`config.mk`:
```
export PLATFORM = ihp-sg13g2
export DESIGN_NAME = noc_flit_router_port_flat
export DESIGN_NICKNAME = d
export VERILOG_FILES = /design/src/rtl/noc_flit_router_port_pkg.sv /design/src/rtl/noc_flit_router_port_if.sv /design/src/rtl/noc_flit_router_port_fifo.sv /design/src/rtl/noc_flit_router_port.sv /design/src/flat_wrapper.sv
export SDC_FILE = /design/constraint.sdc
export NUM_CORES = 1
export LEC_CHECK = 0
export BUFFER_PORTS_ARGS = -buffer_cell sg13g2_buf_2
export CAP_MARGIN = 40
export CORE_MARGIN = 20
export CORE_UTILIZATION = 55
export CTS_CLUSTER_SIZE = 4
export DETAILED_ROUTE_END_ITERATION = 16
export PLACE_DENSITY = 0.79
export SYNTH_ARGS = -nofsm -noshare
export SYNTH_HDL_FRONTEND = slang
export SYNTH_SLANG_ARGS = --single-unit
```
`constraint.sdc`:
```
create_clock -name clk -period 1.9 [get_ports clk]
set_clock_uncertainty 0.2 [all_clocks]
set_input_delay 0.19 -clock clk [delete_from_list [all_inputs] [get_ports clk]]
set_output_delay 0.19 -clock clk [all_outputs]
set_load 0.03 [all_outputs]
```
`src/rtl/noc_flit_router_port_pkg.sv`:
```
// Shared definitions for the NoC router input port: flit format constants and port FSM states.
package noc_pkg;

  localparam int unsigned FLIT_W        = 8;
  localparam int unsigned NUM_PORTS     = 4;
  localparam int unsigned FIFO_DEPTH    = 4;
  localparam int unsigned MAX_PKT_FLITS = 6;

  localparam logic [5:0]        HEADER_SIG = 6'b101111;
  localparam logic [FLIT_W-1:0] TAIL_FLIT  = 8'hFF;

  typedef enum logic [1:0] {
    IDLE = 2'd0,
    FWD  = 2'd1,
    DROP = 2'd2
  } port_state_e;

  function automatic logic has_header_sig(input logic [FLIT_W-1:0] flit);
    return flit[FLIT_W-1:2] == HEADER_SIG;
  endfunction

endpackage

```
`src/rtl/noc_flit_router_port_if.sv`:
```
// Flit handshake bundle between the NI (master) and the router input port (slave).
interface noc_flit_router_port_if #(
  parameter int unsigned FLIT_W    = 8,
  parameter int unsigned NUM_PORTS = 4
);

  logic [FLIT_W-1:0]    in_flit;
  logic                 in_valid;
  logic                 in_ready;
  logic [FLIT_W-1:0]    out_flit;
  logic [NUM_PORTS-1:0] out_valid;
  logic [NUM_PORTS-1:0] out_ready;

  modport master (
    output in_flit, in_valid, out_ready,
    input  in_ready, out_flit, out_valid
  );

  modport slave (
    input  in_flit, in_valid, out_ready,
    output in_ready, out_flit, out_valid
  );

endinterface

```
`src/rtl/noc_flit_router_port_fifo.sv`:
```
// flit_fifo: small synchronous FIFO, registered head, no write-to-read bypass.
module flit_fifo #(
  parameter int unsigned DEPTH = 4,
  parameter int unsigned WIDTH = 8
) (
  input  logic             clk,
  input  logic             rst_n,
  input  logic             push,
  input  logic [WIDTH-1:0] wdata,
  input  logic             pop,
  output logic             full,
  output logic             empty,
  output logic [WIDTH-1:0] head
);

  localparam int unsigned AW = (DEPTH > 1) ? $clog2(DEPTH) : 1;

  logic [WIDTH-1:0] mem [DEPTH];
  logic [AW-1:0]    wr_ptr;
  logic [AW-1:0]    rd_ptr;
  logic [AW:0]      count;
  logic             do_push;
  logic             do_pop;

  assign full    = (count == (AW+1)'(DEPTH));
  assign empty   = (count == '0);
  assign do_push = push && !full;
  assign do_pop  = pop && !empty;
  assign head    = mem[rd_ptr];

  always_ff @(posedge clk or negedge rst_n) begin
    if (!rst_n) begin
      for (int unsigned i = 0; i < DEPTH; i++) mem[i] <= '0;
      wr_ptr <= '0;
      rd_ptr <= '0;
      count  <= '0;
    end else begin
      if (do_push) begin
        mem[wr_ptr] <= wdata;
        wr_ptr      <= wr_ptr + AW'(1);
      end
      if (do_pop) rd_ptr <= rd_ptr + AW'(1);
      case ({do_push, do_pop})
        2'b10:   count <= count + (AW+1)'(1);
        2'b01:   count <= count - (AW+1)'(1);
        default: count <= count;
      endcase
    end
  end

endmodule

```
`src/rtl/noc_flit_router_port.sv`:
```
// Router input port: buffers NI flits, routes each packet by header[1:0] until its tail.
// Optional header signature check enabled by defining NOC_HDR_CHECK_EN.
module noc_flit_router_port
  import noc_pkg::*;
#(
  parameter int unsigned FIFO_DEPTH = noc_pkg::FIFO_DEPTH
) (
  input  logic                  clk,
  input  logic                  rst_n,
  noc_flit_router_port_if.slave port,
  output logic                  busy,
  output logic                  len_err,
  output logic                  hdr_err
);

  localparam int unsigned RW = $clog2(NUM_PORTS);
  localparam int unsigned CW = $clog2(MAX_PKT_FLITS);

  port_state_e       state;
  logic [RW-1:0]     route_sel;
  logic [CW-1:0]     flit_cnt;
  logic              full;
  logic              empty;
  logic              push;
  logic              pop;
  logic [FLIT_W-1:0] head;
  logic              is_tail;
  logic              cnt_last;

  assign port.in_ready = !full;
  assign push          = port.in_valid && !full;
  assign port.out_flit = head;
  assign busy          = (state != IDLE);

  // The header always pops at flit_cnt==0, so an FF header cannot close the packet.
  assign is_tail  = (head == TAIL_FLIT) && (flit_cnt != '0);
  assign cnt_last = (flit_cnt == CW'(MAX_PKT_FLITS - 1));

  flit_fifo #(
    .DEPTH (FIFO_DEPTH),
    .WIDTH (FLIT_W)
  ) u_fifo (
    .clk   (clk),
    .rst_n (rst_n),
    .push  (push),
    .wdata (port.in_flit),
    .pop   (pop),
    .full  (full),
    .empty (empty),
    .head  (head)
  );

  always_comb begin
    pop            = 1'b0;
    port.out_valid = '0;
    case (state)
      FWD: begin
        port.out_valid[route_sel] = !empty;
        pop                       = !empty && port.out_ready[route_sel];
      end
      DROP:    pop = !empty;
      default: pop = 1'b0;
    endcase
  end

  always_ff @(posedge clk or negedge rst_n) begin
    if (!rst_n) begin
      state     <= IDLE;
      route_sel <= '0;
      flit_cnt  <= '0;
      len_err   <= 1'b0;
      hdr_err   <= 1'b0;
    end else begin
      len_err <= 1'b0;
      hdr_err <= 1'b0;
      case (state)
        IDLE: begin
          if (!empty) begin
            route_sel <= head[RW-1:0];
            flit_cnt  <= '0;
`ifdef NOC_HDR_CHECK_EN
            if (!has_header_sig(head)) begin
              hdr_err <= 1'b1;
              state   <= DROP;
            end else begin
              state <= FWD;
            end
`else
            state <= FWD;
`endif
          end
        end
        FWD, DROP: begin
          if (pop) begin
            flit_cnt <= flit_cnt + CW'(1);
            if (is_tail) begin
              state <= IDLE;
            end else if (cnt_last) begin
              len_err <= 1'b1;
              state   <= IDLE;
            end
          end
        end
        default: state <= IDLE;
      endcase
    end
  end

endmodule
```
`src/flat_wrapper.sv`:
```
// flat-port wrapper written by rule: the top's interface ports become plain ports
module noc_flit_router_port_flat import noc_pkg::*;
#(
  parameter int unsigned FIFO_DEPTH = noc_pkg::FIFO_DEPTH
)
  (clk, rst_n, busy, len_err, hdr_err, port_in_flit, port_in_valid, port_out_ready, port_in_ready, port_out_flit, port_out_valid);
  noc_flit_router_port_if port_i ();
  input  logic clk;
  input  logic rst_n;
  output logic busy;
  output logic len_err;
  output logic hdr_err;
  input wire logic [$bits(port_i.in_flit)-1:0] port_in_flit;
  input wire logic [$bits(port_i.in_valid)-1:0] port_in_valid;
  input wire logic [$bits(port_i.out_ready)-1:0] port_out_ready;
  output wire logic [$bits(port_i.in_ready)-1:0] port_in_ready;
  output wire logic [$bits(port_i.out_flit)-1:0] port_out_flit;
  output wire logic [$bits(port_i.out_valid)-1:0] port_out_valid;
  assign port_i.in_flit = port_in_flit;
  assign port_i.in_valid = port_in_valid;
  assign port_i.out_ready = port_out_ready;
  assign port_in_ready = port_i.in_ready;
  assign port_out_flit = port_i.out_flit;
  assign port_out_valid = port_i.out_valid;
  noc_flit_router_port #(.FIFO_DEPTH(FIFO_DEPTH)) u_core (.clk(clk), .rst_n(rst_n), .port(port_i), .busy(busy), .len_err(len_err), .hdr_err(hdr_err));
endmodule
```
# [Word level (Yosys, flattened, before mapping)]
# Cells that the tools add are included.
[op_classes] add_sub_neg=5 n_lt_le_gt_ge=5 n_eq_ne=10 n_mux=25 bitwise=4 reduce_logical=19
[op_table] cell="bitwise mux 32 bit" count=1
[op_table] cell="two-way mux 8 bit" count=3
[op_table] cell="binary-select mux 8 bit (select 2 bit)" count=1
[op_table] cell="demux 8 bit (select 2 bit)" count=1
[op_table] cell="one-hot mux 3 bit (2 select lines)" count=2
[op_table] cell="== test 8 bit (second input constant)" count=1
[op_table] cell="two-way mux 2 bit" count=4
[op_table] cell="logical AND 1 bit" count=7
[op_table] cell="adder 3 x 1 -> 3 bit (second input constant)" count=2
[op_table] cell="== test 3 bit (second input constant)" count=2
[op_table] cell="greater-or-equal comparator 3 bit (second input constant)" count=2
[op_table] cell="two-way mux 1 bit" count=6
[op_table] cell="two-way mux 3 bit" count=2
[op_table] cell="inverter 2 -> 3 bit" count=2
[op_table] cell="AND reduction 3 bit" count=2
[op_table] cell="nonzero test 2 bit" count=3
[op_table] cell="adder 2 x 1 -> 2 bit (second input constant)" count=2
[op_table] cell="bitwise AND 4 bit" count=1
[op_table] cell="== test 2 x 1 -> 1 bit (second input constant)" count=2
[op_table] cell="== test 2 bit (second input constant)" count=2
[op_table] cell="two-way mux 4 bit" count=1
[op_table] cell="inequality test 2 bit (second input constant)" count=2
[op_table] cell="one-hot mux 2 bit (2 select lines)" count=1
[op_table] cell="logical NOT 3 bit" count=1
[op_table] cell="other kinds (14)" count=15
[word_totals] ff_bits=47 inputBits=15 word_cells=79

# [Depth between registers and ports, before layout]
# Gate-level depths: netlist (run 1).
[depth] ltp_word=9 depth_mapped=6

# [By module]
# From an unflattened synthesis (run 1), not the netlist that was laid out.
[unflattened] hier_cells=171 area_unflattened_um2=4040.6
[modules_own_cells] mod="flit_fifo" instances=1 cells_per_inst=123 area_each_um2=3284.1 seq_area_each_um2=1910.6
[modules_own_cells] mod="noc_flit_router_port" instances=1 cells_per_inst=48 area_each_um2=756.5 seq_area_each_um2=342.9

# [Least setup slack after synthesis (run 1)]
# Ideal clock, no wire load.
[synth_path] path_kind="register to register" start="reg u_core.u_fifo.rd_ptr[0]" end="reg u_core.state[0]" arrival_ns=0.989 path_slack_ns=0.572 stages_incl_launch_ff=6 path_cell_list="dfrbpq_1 -> buf_16 -> mux4_1 -> nand4_1 -> nor4_2 -> a221oi_1"
[synth_via] elab_chain_len=9
[synth_lines] item="start: declaration" line_no="noc_flit_router_port_fifo.sv:20" text="logic [AW-1:0] rd_ptr;"
[synth_lines] item="start signal: assignment" line_no="noc_flit_router_port_fifo.sv:42" text="if (do_pop) rd_ptr <= rd_ptr + AW'(1);"
[synth_lines] item="inverter 2 -> 3 bit (not written as such) (*)" line_no="noc_flit_router_port_fifo.sv:29" text="assign head = mem[rd_ptr];"
[synth_lines] item="binary-select mux 8 bit (select 2 bit) (*)" line_no="noc_flit_router_port_fifo.sv:29"
[synth_lines] item="two-way mux 8 bit (not written as such) (*) (2 in a row)" line_no="noc_flit_router_port_fifo.sv:29"
[synth_lines] item="via port_out_flit[0]" line_no="flat_wrapper.sv:17" text="output wire logic [$bits(port_i.out_flit)-1:0] port_out_flit;"
[synth_lines] item="== test 8 bit (*)" line_no="noc_flit_router_port.sv:36" text="assign is_tail = (head == TAIL_FLIT) && (flit_cnt != '0);"
[synth_lines] item="logical AND 1 bit (*)" line_no="noc_flit_router_port.sv:36"
[synth_lines] item="two-way mux 2 bit" line_no="noc_flit_router_port.sv:96" text="if (is_tail) begin"
[synth_lines] item="two-way mux 2 bit" line_no="noc_flit_router_port.sv:94" text="if (pop) begin"
[synth_lines] item="one-hot mux 2 bit (2 select lines)" line_no="noc_flit_router_port.sv:76" text="case (state)"
[synth_lines] item="end signal: assignment" line_no="noc_flit_router_port.sv:97" text="state <= IDLE;"
[synth_lines] item="end signal: assignment" line_no="noc_flit_router_port.sv:100" text="state <= IDLE;"
[synth_lines] item="end signal: assignment" line_no="noc_flit_router_port.sv:104" text="default: state <= IDLE;"
[synth_lines] item="end: declaration" line_no="noc_flit_router_port.sv:19" text="port_state_e state;"
# Mark *: on every way through the listed nets, which the timed path passes. The rest lies on a longest branch. The select of a mux whose other input is x is not followed.
# A chain may end at the register's enable or synchronous reset.

# [Final worst setup path (run 1)]
[layout_path] start="reg u_core.u_fifo.rd_ptr[0]" end="out port_out_flit[7]"
[layout_via] elab_chain_len=4
[layout_lines] item="inverter 2 -> 3 bit (not written as such)" line_no="noc_flit_router_port_fifo.sv:29"
[layout_lines] item="binary-select mux 8 bit (select 2 bit)" line_no="noc_flit_router_port_fifo.sv:29"
[layout_lines] item="two-way mux 8 bit (not written as such) (2 in a row)" line_no="noc_flit_router_port_fifo.sv:29"
[layout_lines] item="end: declaration" line_no="flat_wrapper.sv:17"
# Every way passes these cells. The select of a mux whose other input is x is not followed.

==> impl_metrics.tcl, run 1 <==
set metrics [dict create \
    yosys.area_share.xor_xnor_pct 2.98 \
    required_ps 1510 \
    drv_fanout 0 \
    cts.clk_slew.worst_paths_ps 40 \
    power.density_mw_per_mm2 906 \
    grt_max_degree 9 \
    antenna_found_initial 0 \
    status "complete, no violations" \
    place.gp.congestion 0.516 \
    ys_ff_latch 46 \
    ir_drop_v 0.00564 \
    dieArea_mm2 0.0154 \
    nFillCells 306 \
    taps 0 \
    area_growth_pct 13.5 \
    period_minus_slack_ps 1620 \
    rows 21 \
    clk_latency_ps 220 \
    synth_cell_types 33 \
    final_nets 221 \
    synth_top_area_share_pct 57.7 \
    post-route-period-util_pct 85.3 \
    clk_path_buf_depth 2 \
    clk_root_buffer_cell "buf_4" \
    synthTopCellsByCount "dfrbpq_1 (46), mux2_1 (33), mux4_1 (9)" \
    hpwlAfterDp_um 4880 \
    slowest_stage "dfrbpq_1" \
    drc 0 \
    postLayoutSetupSlackWorst_ps 279 \
    hold_viol 0 \
    drive_above_1_share_pct 21.4 \
    drt_iter0_markers 91 \
    h-tree-depth 3 \
    syn_avg_cell_area_um2 25.5 \
    critical_path_class "reg2out" \
    synth.net_count 168 \
    pin_count 31 \
    holdCritPathClass "in2reg" \
    cts_setup_buffers 0 \
    crit_chain "buf_1 -> mux4_1 -> buf_2" \
    wl_um 6470 \
    critPathLaunchType "flip-flop" \
    cts.sinks 46 \
    port_buffers 29 \
    cts_tree "done" \
    avgViaCountPerCell 6.52 \
    syn_area_mm2 0.00390 \
    yosysSeqAreaShare_pct 57.7 \
    yosys.area_share.simple_pct 8.51 \
    grt_pass1_vias 1496 \
    synth_compound_area_share_pct 2.42 \
    synth_comb_area_leader "multiplexers" \
    ys_top_cells_by_area "dfrbpq_1 (58%), mux2_1 (15%), mux4_1 (8.8%), xnor2_1 (2.6%), nor2_1 (1.5%)" \
    yosysWarnings 1 \
    p_leak_nw 169 \
    cts_buffers 9 \
    yosys.area.top_type "dfrbpq_1" \
    crit_arrival_ps 1230 \
    die_w_um 124 \
    worstPathMaxFanout 6 \
    slew_headroom_pct 83.4 \
    routedWlPerCell_um 31.4 \
    tightest_slew_ps 416 \
    diodes 0 \
    postSynthCellCount 153 \
    holdWs_ps 48.9 \
    worstSetupEndpointType "output port" \
    first_pass_iters 4 \
    antenna_left 0 \
    synthFlopType "dfrbpq_1" \
    vias 1343 \
    max_cap_viol_count 0 \
    core_region_area_mm2 0.00667 \
    fmax_ghz 0.617 \
    slowest_delay_ps 330 \
    synthMostInstantiatedCell "dfrbpq_1" \
    place_ws_ps 403 \
    start_util_pct 58.5 \
    drv_slew 0 \
    grt_pass1_wl_um 10400 \
    yosys-mux-area-fraction_pct 24.6 \
    tns_ps 0 \
    finalPower_mw 4.01 \
    cts_resized 0 \
    rsz0062_at_grt "no" \
    placed_area_mm2 0.00414 \
    fp.dieH_um 124 \
    design_area_mm2 0.00443 \
    grt.overflow.total 0 \
    finalSetupViolations 0 \
    grt_use_total_pct 6.15 \
]
==> critical path: cells and delay by family (launching register included) <==
| family | cells | cell delay [ps] |
|---|---|---|
| buffers and inverters | 2 | 380 |
| flip-flops | 1 | 330 |
| multiplexers | 1 | 300 |
==> report_power, final <==
part	switching, mW	internal (mW)
Sequential	0.249	1.97
Combinational	0.673	0.740
Clock	0.201	0.177
Total	1.12	2.89
==> timing repair <==
item / in CTS / in global routing
hold buffers: 9 / 0
endpoints found under the hold margin: 35 / 0
endpoints found under the setup margin: 0 / 0
==> per-stage QoR <==
step                      instances  utilization (%)
after global placement          186             62.1
after detailed placement        186             62.1
final                           206             66.4
after floorplan                 153                -
after CTS                       206             66.4
after global routing            206             66.4
==> placed cells by master (no fill, tap or decap), types with 2 or more instances in the layout <==
cell type	count
nor2_1	8
buf_1	11
mux4_1	9
o21ai_1	2
mux2_1	33
a22oi_1	2
buf_2	29
xnor2_1	7
dfrbpq_1	46
inv_1	7
dlygate4sd3_1	9
a21o_1	2
and3_1	4
buf_4	9
nand3_1	3
nand2_1	5
nor3_1	4
==> registers in the layout, indices dropped and copies added (netlist names) <==
| signal | count |
|---|---|
| u_core.len_err | 1 |
| u_core.u_fifo.rd_ptr | 2 |
| u_core.u_fifo.wr_ptr | 2 |
| u_core.route_sel | 2 |
| u_core.u_fifo.count | 3 |
| u_core.flit_cnt | 3 |
| u_core.state | 1 |
| u_core.u_fifo.mem | 32 |
==> kinds of logic after synthesis <==
logic type | after synthesis
muxes | 43
other | 1
DFF | 46
xor gates and xnor gates | 8
AOI/OAI and AO/OA | 8
and+or+nand+nor | 34
buffers and inverters | 13
==> layout make-up <==
type | count | area (um2) | area share [%]
clock buffer | 9 | 131 | 2.95
timing repair buffer | 49 | 490 | 11.1
sequential | 46 | 2250 | 50.9
tie | 1 | 7.26 | 0.164
inverter | 6 | 34.5 | 0.778
multi-input combinational | 93 | 1500 | 33.9
clock inverter | 2 | 10.9 | 0.246
==> layer usage <==
layer / routed length (um) / share of wire (%) / vias to the layer above / track usage [%]
Metal5: 0 / 0 / - / 0
Metal4: 123 / 1.9 / 0 / 0
Metal3: 2760 / 43 / 31 / 9.12
Metal2: 3580 / 55 / 612 / 16.4
Metal1: - / - / 700 / -
==> path summary, 6_finish.rpt <==
kind | to | depth (start not counted) | startpoint | slack [ps]
worst max-delay path | port_out_flit[7] | 3 | u_core.u_fifo.rd_ptr[0]$_DFFE_PN0P_ | 280
worst min-delay path | u_core.u_fifo.wr_ptr[0]$_DFFE_PN0P_ | 4 | port_in_valid | 50
worst max register to register | u_core.u_fifo.count[2]$_DFFE_PN0P_ | 5 | u_core.route_sel[1]$_DFFE_PN0P_ | 370
worst min register to register | u_core.u_fifo.mem[29]$_DFFE_PN0P_ | 1 | u_core.u_fifo.mem[29]$_DFFE_PN0P_ | 120
max in group asynchronous | u_core.u_fifo.mem[16]$_DFFE_PN0P_ | 4 | rst_n | 610
min in group asynchronous | u_core.u_fifo.mem[5]$_DFFE_PN0P_ | 2 | rst_n | 350
No activity file was read; power rests on OpenSTA's default activity.
==> run 2, diff against run 1 <==
RECOVER_POWER = 25   (was unset)
==> impl_metrics.tcl, run 2 (synthesis results as in run 1) <==
set metrics [dict create \
    pin_count 31 \
    routedWlPerCell_um 31.3 \
    fmax_ghz 0.616 \
    r2r-end "u_core.u_fifo.mem[25]$_DFFE_PN0P_" \
    cts.sinks 46 \
    antenna_found_initial 0 \
    h-tree-depth 3 \
    diodes 0 \
    dieArea_mm2 0.0154 \
    required_ps 1510 \
    critPathTopFamily "buffers and inverters" \
    clk_root_buffer_cell "buf_4" \
    holdWs_ps 90.3 \
    rsz0062_at_grt "no" \
    final_nets 221 \
    cts_resized 0 \
    avgViaCountPerCell 6.49 \
    top_regs "u_core.u_fifo.mem: 32 flops, u_core.flit_cnt: 3 flops, u_core.u_fifo.count: 3 flops" \
    port_buffers 29 \
    worstSetupEndpointType "output port" \
    ir_drop_v 0.00564 \
    drive_above_1_share_pct 18.9 \
    rr_worst_depth 5 \
    p_leak_nw 169 \
    drt-metal2-wl_um 3610 \
    layout_common_cells "dfrbpq_1 (46), mux2_1 (33), buf_2 (26)" \
    taps 0 \
    cts.clk_slew.worst_paths_ps 40 \
    drv_slew 0 \
    status "complete, no violations" \
    min_delay_path_depth 4 \
    drc 0 \
    slowest_stage "dfrbpq_1" \
    tns_ps 0 \
    postLayoutSetupSlackWorst_ps 278 \
    hold_viol 0 \
    first_pass_iters 4 \
    worst-r2r-setup-slack_ps 320 \
    place.gp.congestion 0.516 \
    cts_tree "done" \
    wl_um 6450 \
    vias 1336 \
    holdCritPathClass "in2reg" \
    crit_chain "buf_1 -> mux4_1 -> buf_2" \
    grt_pass1_wl_um 10400 \
    area_growth_pct 13.2 \
    largest_register_ffs 32 \
    start_util_pct 58.5 \
    slew_headroom_pct 83.4 \
    grt_max_degree 9 \
    period_minus_slack_ps 1620 \
    cts_buffers 9 \
    grt_use_total_pct 6.15 \
    fp.dieH_um 124 \
    antenna_left 0 \
    nFillCells 312 \
    critPathLaunchType "flip-flop" \
    drt_iter0_markers 80 \
    power.density_mw_per_mm2 907 \
    worstPathMaxFanout 6 \
    die_w_um 124 \
    post-route-period-util_pct 85.4 \
    drv_fanout 0 \
    largest-register "u_core.u_fifo.mem" \
    grt_pass1_vias 1496 \
    min-delay-start "port_in_valid" \
    critical_path_class "reg2out" \
    path_buf_inv 2 \
    max_cap_viol_count 0 \
    final_common_cell "dfrbpq_1" \
    wl_metal3_um 2750 \
    tightest_slew_ps 416 \
    clk_path_buf_depth 2 \
    grt.overflow.total 0 \
    core_region_area_mm2 0.00667 \
    r2r_start "u_core.u_fifo.count[0]$_DFFE_PN0P_" \
    slowest_delay_ps 330 \
    finalSetupViolations 0 \
    place_ws_ps 403 \
    clk_latency_ps 230 \
    hpwlAfterDp_um 4880 \
    dr_wl_metal4_um 84 \
    min_to "u_core.u_fifo.wr_ptr[0]$_DFFE_PN0P_" \
    crit_arrival_ps 1230 \
    rows 21 \
]
==> run 2: changes by cell type in the layout (fill, tap and decap cells not counted) <==
cell     change
buf_2        -3
a21oi_2      -1
nor2_1       +1
a21oi_1      +1
buf_1        +3
nor2_2       -1
==> run 2: per-stage QoR <==
stage	std cells	util (%)	area (um2)	total power [mW]
finish	206	66.2	4420	4.01
global route	206	66.2	4420	4.21
CTS	206	66.4	4430	4.05
detailed placement	186	62.1	4140	3.66
global placement	186	62.1	4140	3.60
floorplan	153	-	3900	3.27
==> run 2: cell type report <==
| class | instances | area (um2) | area share, % |
|---|---|---|---|
| clock inverter | 2 | 10.9 | 0.247 |
| inverter | 6 | 34.5 | 0.781 |
| tie | 1 | 7.26 | 0.164 |
| clock buffer | 9 | 131 | 2.96 |
| timing repair buffer | 49 | 484 | 11.0 |
| multi-input combinational | 93 | 1500 | 33.9 |
| sequential | 46 | 2250 | 51.0 |
==> run 2: metal layers <==
metal,GRT usage [%],part of all wire [%],vias up
Metal4,0,1.3,0
Metal1,-,-,698
Metal2,16.4,56,616
Metal5,0,0,-
Metal3,9.12,43,22
==> run 2: worst min-delay path, stage by stage <==
cell,delay (ps)
buf_2,60
inv_1,40
a21oi_1,110
xor2_1,80
==> run 2: report_power, final <==
| group | switching [mW] | internal, mW | total, mW |
|---|---|---|---|
| logic | 0.672 | 0.736 | 1.41 |
| clock network | 0.202 | 0.177 | 0.379 |
| registers | 0.245 | 1.97 | 2.22 |
| total | 1.12 | 2.89 | 4.01 |
==> run 2: how the worst max path moves through the flow <==
stage                                        startpoint                            endpoint  slack, ps  depth (start not counted)
floorplan           u_core.u_fifo.rd_ptr[0]$_DFFE_PN0P_         u_core.state[0]$_DFFE_PN0P_        570                          5
CTS                 u_core.u_fifo.rd_ptr[0]$_DFFE_PN0P_                    port_out_flit[7]        260                          3
finish              u_core.u_fifo.rd_ptr[0]$_DFFE_PN0P_                    port_out_flit[7]        280                          3
global placement    u_core.u_fifo.rd_ptr[0]$_DFFE_PN0P_         u_core.state[0]$_DFFE_PN0P_        460                          5
global route         u_core.u_fifo.count[0]$_DFFE_PN0P_   u_core.u_fifo.mem[25]$_DFFE_PN0P_        140                          5
detailed placement      u_core.route_sel[1]$_DFFE_PN0P_  u_core.u_fifo.count[2]$_DFFE_PN0P_        400                          5
==> run 2: what timing repair did <==
item	in CTS	in global routing
endpoints found under the setup margin	0	0
setup buffers	0	0
endpoints found under the hold margin	35	0
hold buffers	9	0
==> run 3, diff against run 2 <==
CORE_UTILIZATION = 35   (was 55)
PLACE_DENSITY = unset   (was 0.79)
RECOVER_POWER = unset   (was 25)
==> impl_metrics.tcl, run 3 (synthesis results as in run 1) <==
set metrics [dict create \
    status "complete, no violations" \
    fin_util_pct 41.2 \
    fp.dieH_um 146 \
    required_ps 1510 \
    wl_um 6340 \
    clk_latency_ps 220 \
    antenna_left 0 \
    dieArea_mm2 0.0212 \
    pin_count 31 \
    rows 27 \
    diodes 0 \
    largest-register "u_core.u_fifo.mem" \
    grt_pass1_vias 1493 \
    r2r_start "u_core.u_fifo.count[0]$_DFFE_PN0P_" \
    power.density_mw_per_mm2 904 \
    max_cap_viol_count 0 \
    worstPathMaxFanout 6 \
    grt_max_degree 9 \
    port_buffers 29 \
    rsz0062_at_grt "no" \
    finalSetupViolations 0 \
    vias 1322 \
    final_nets 220 \
    critPathLaunchType "flip-flop" \
    worstSetupEndpointType "output port" \
    startpoint "u_core.u_fifo.rd_ptr[0]$_DFFE_PN0P_" \
    start_util_pct 36.4 \
    dr_wl_metal4_um 19 \
    design_area_mm2 0.00442 \
    grt_use_total_pct 4.25 \
    critical_path_class "reg2out" \
    clk_root_buffer_cell "buf_4" \
    drive_above_1_share_pct 21.5 \
    drv_fanout 0 \
    slew_headroom_pct 76.1 \
    cts.sinks 46 \
    placed_area_mm2 0.00414 \
    holdCritPathClass "in2reg" \
    place.gp.congestion 0.529 \
    p_leak_nw 418 \
    drv_slew 0 \
    fmax_ghz 0.595 \
    final_common_cell "dfrbpq_1" \
    largest_register_ffs 32 \
    h-tree-depth 3 \
    drt_iter0_markers 78 \
    hpwlAfterDp_um 4750 \
    avgViaCountPerCell 6.45 \
    ir_drop_v 0.00985 \
    rr_worst_depth 4 \
    drt-metal2-wl_um 3170 \
    crit_arrival_ps 1290 \
    taps 0 \
    routedWlPerCell_um 30.9 \
    antenna_found_initial 0 \
    hold_buffers 9 \
    hold_viol 0 \
    die_w_um 146 \
    cts_buffers 9 \
    finalPower_mw 4.00 \
    wl_metal3_um 3160 \
    post-route-period-util_pct 88.4 \
    cts_resized 0 \
    core_region_area_mm2 0.0107 \
    min_delay_path_depth 4 \
    top_regs "u_core.u_fifo.mem: 32 flops, u_core.flit_cnt: 3 flops, u_core.u_fifo.count: 3 flops" \
    first_pass_iters 4 \
    min-delay-start "port_in_valid" \
    period_minus_slack_ps 1680 \
    cts_setup_buffers 0 \
    layout_common_cells "dfrbpq_1 (46), mux2_1 (33), buf_2 (29)" \
    cts_tree "done" \
    drc 0 \
    cts.clk_slew.worst_paths_ps 40 \
    grt.overflow.total 0 \
    tns_ps 0 \
    clk_path_buf_depth 2 \
    grt_pass1_wl_um 10000 \
    tightest_slew_ps 600 \
    area_growth_pct 13.3 \
]
[run 3: worst paths after layout]
path / to / slack (ps)
setup / recovery: port_out_flit[7] / 220
hold / removal: u_core.u_fifo.wr_ptr[0]$_DFFE_PN0P_ / 70
setup reg to reg: u_core.u_fifo.mem[4]$_DFFE_PN0P_ / 290
hold reg to reg: u_core.u_fifo.mem[29]$_DFFE_PN0P_ / 120
max in group asynchronous: u_core.len_err$_DFF_PN0_ / 640
min in group asynchronous: u_core.u_fifo.mem[15]$_DFFE_PN0P_ / 330
[run 3: layout make-up]
class                   count  area [um2]
clock inverters             2        10.9
flip-flops and latches     46        2250
repair buffers             48         483
multi-input cells          93        1500
clock buffers               9         131
tie cells                   1        7.26
fillers                   644        6310
inverters                   6        34.5
[run 3: through the flow]
stage          hold WS, ps  setup WS (ps)  cells
6_report              72.1            220    205
3_3_place_gp           108            309    185
4_1_cts               56.6            172    205
5_1_grt               75.9            121    205
2_1_floorplan         87.0            572    153
3_5_place_dp           109            294    185
[run 3: per-layer routing]
metal	part of all wire [%]	vias up	GRT usage, %
Metal1	-	701	-
Metal2	50	615	9.41
Metal3	50	6	7.75
Metal4	0.30	0	0
Metal5	0	-	0
[run 3: critical path, cell delays in order (launching register included)]
cell	delay [ps]
dfrbpq_1	320
buf_1	290
mux4_1	330
buf_2	130
[run 3: power breakdown]
part           internal, mW  switching [mW]
combinational         0.741           0.669
sequential             1.97           0.233
clock                 0.177           0.206
total                  2.89            1.11
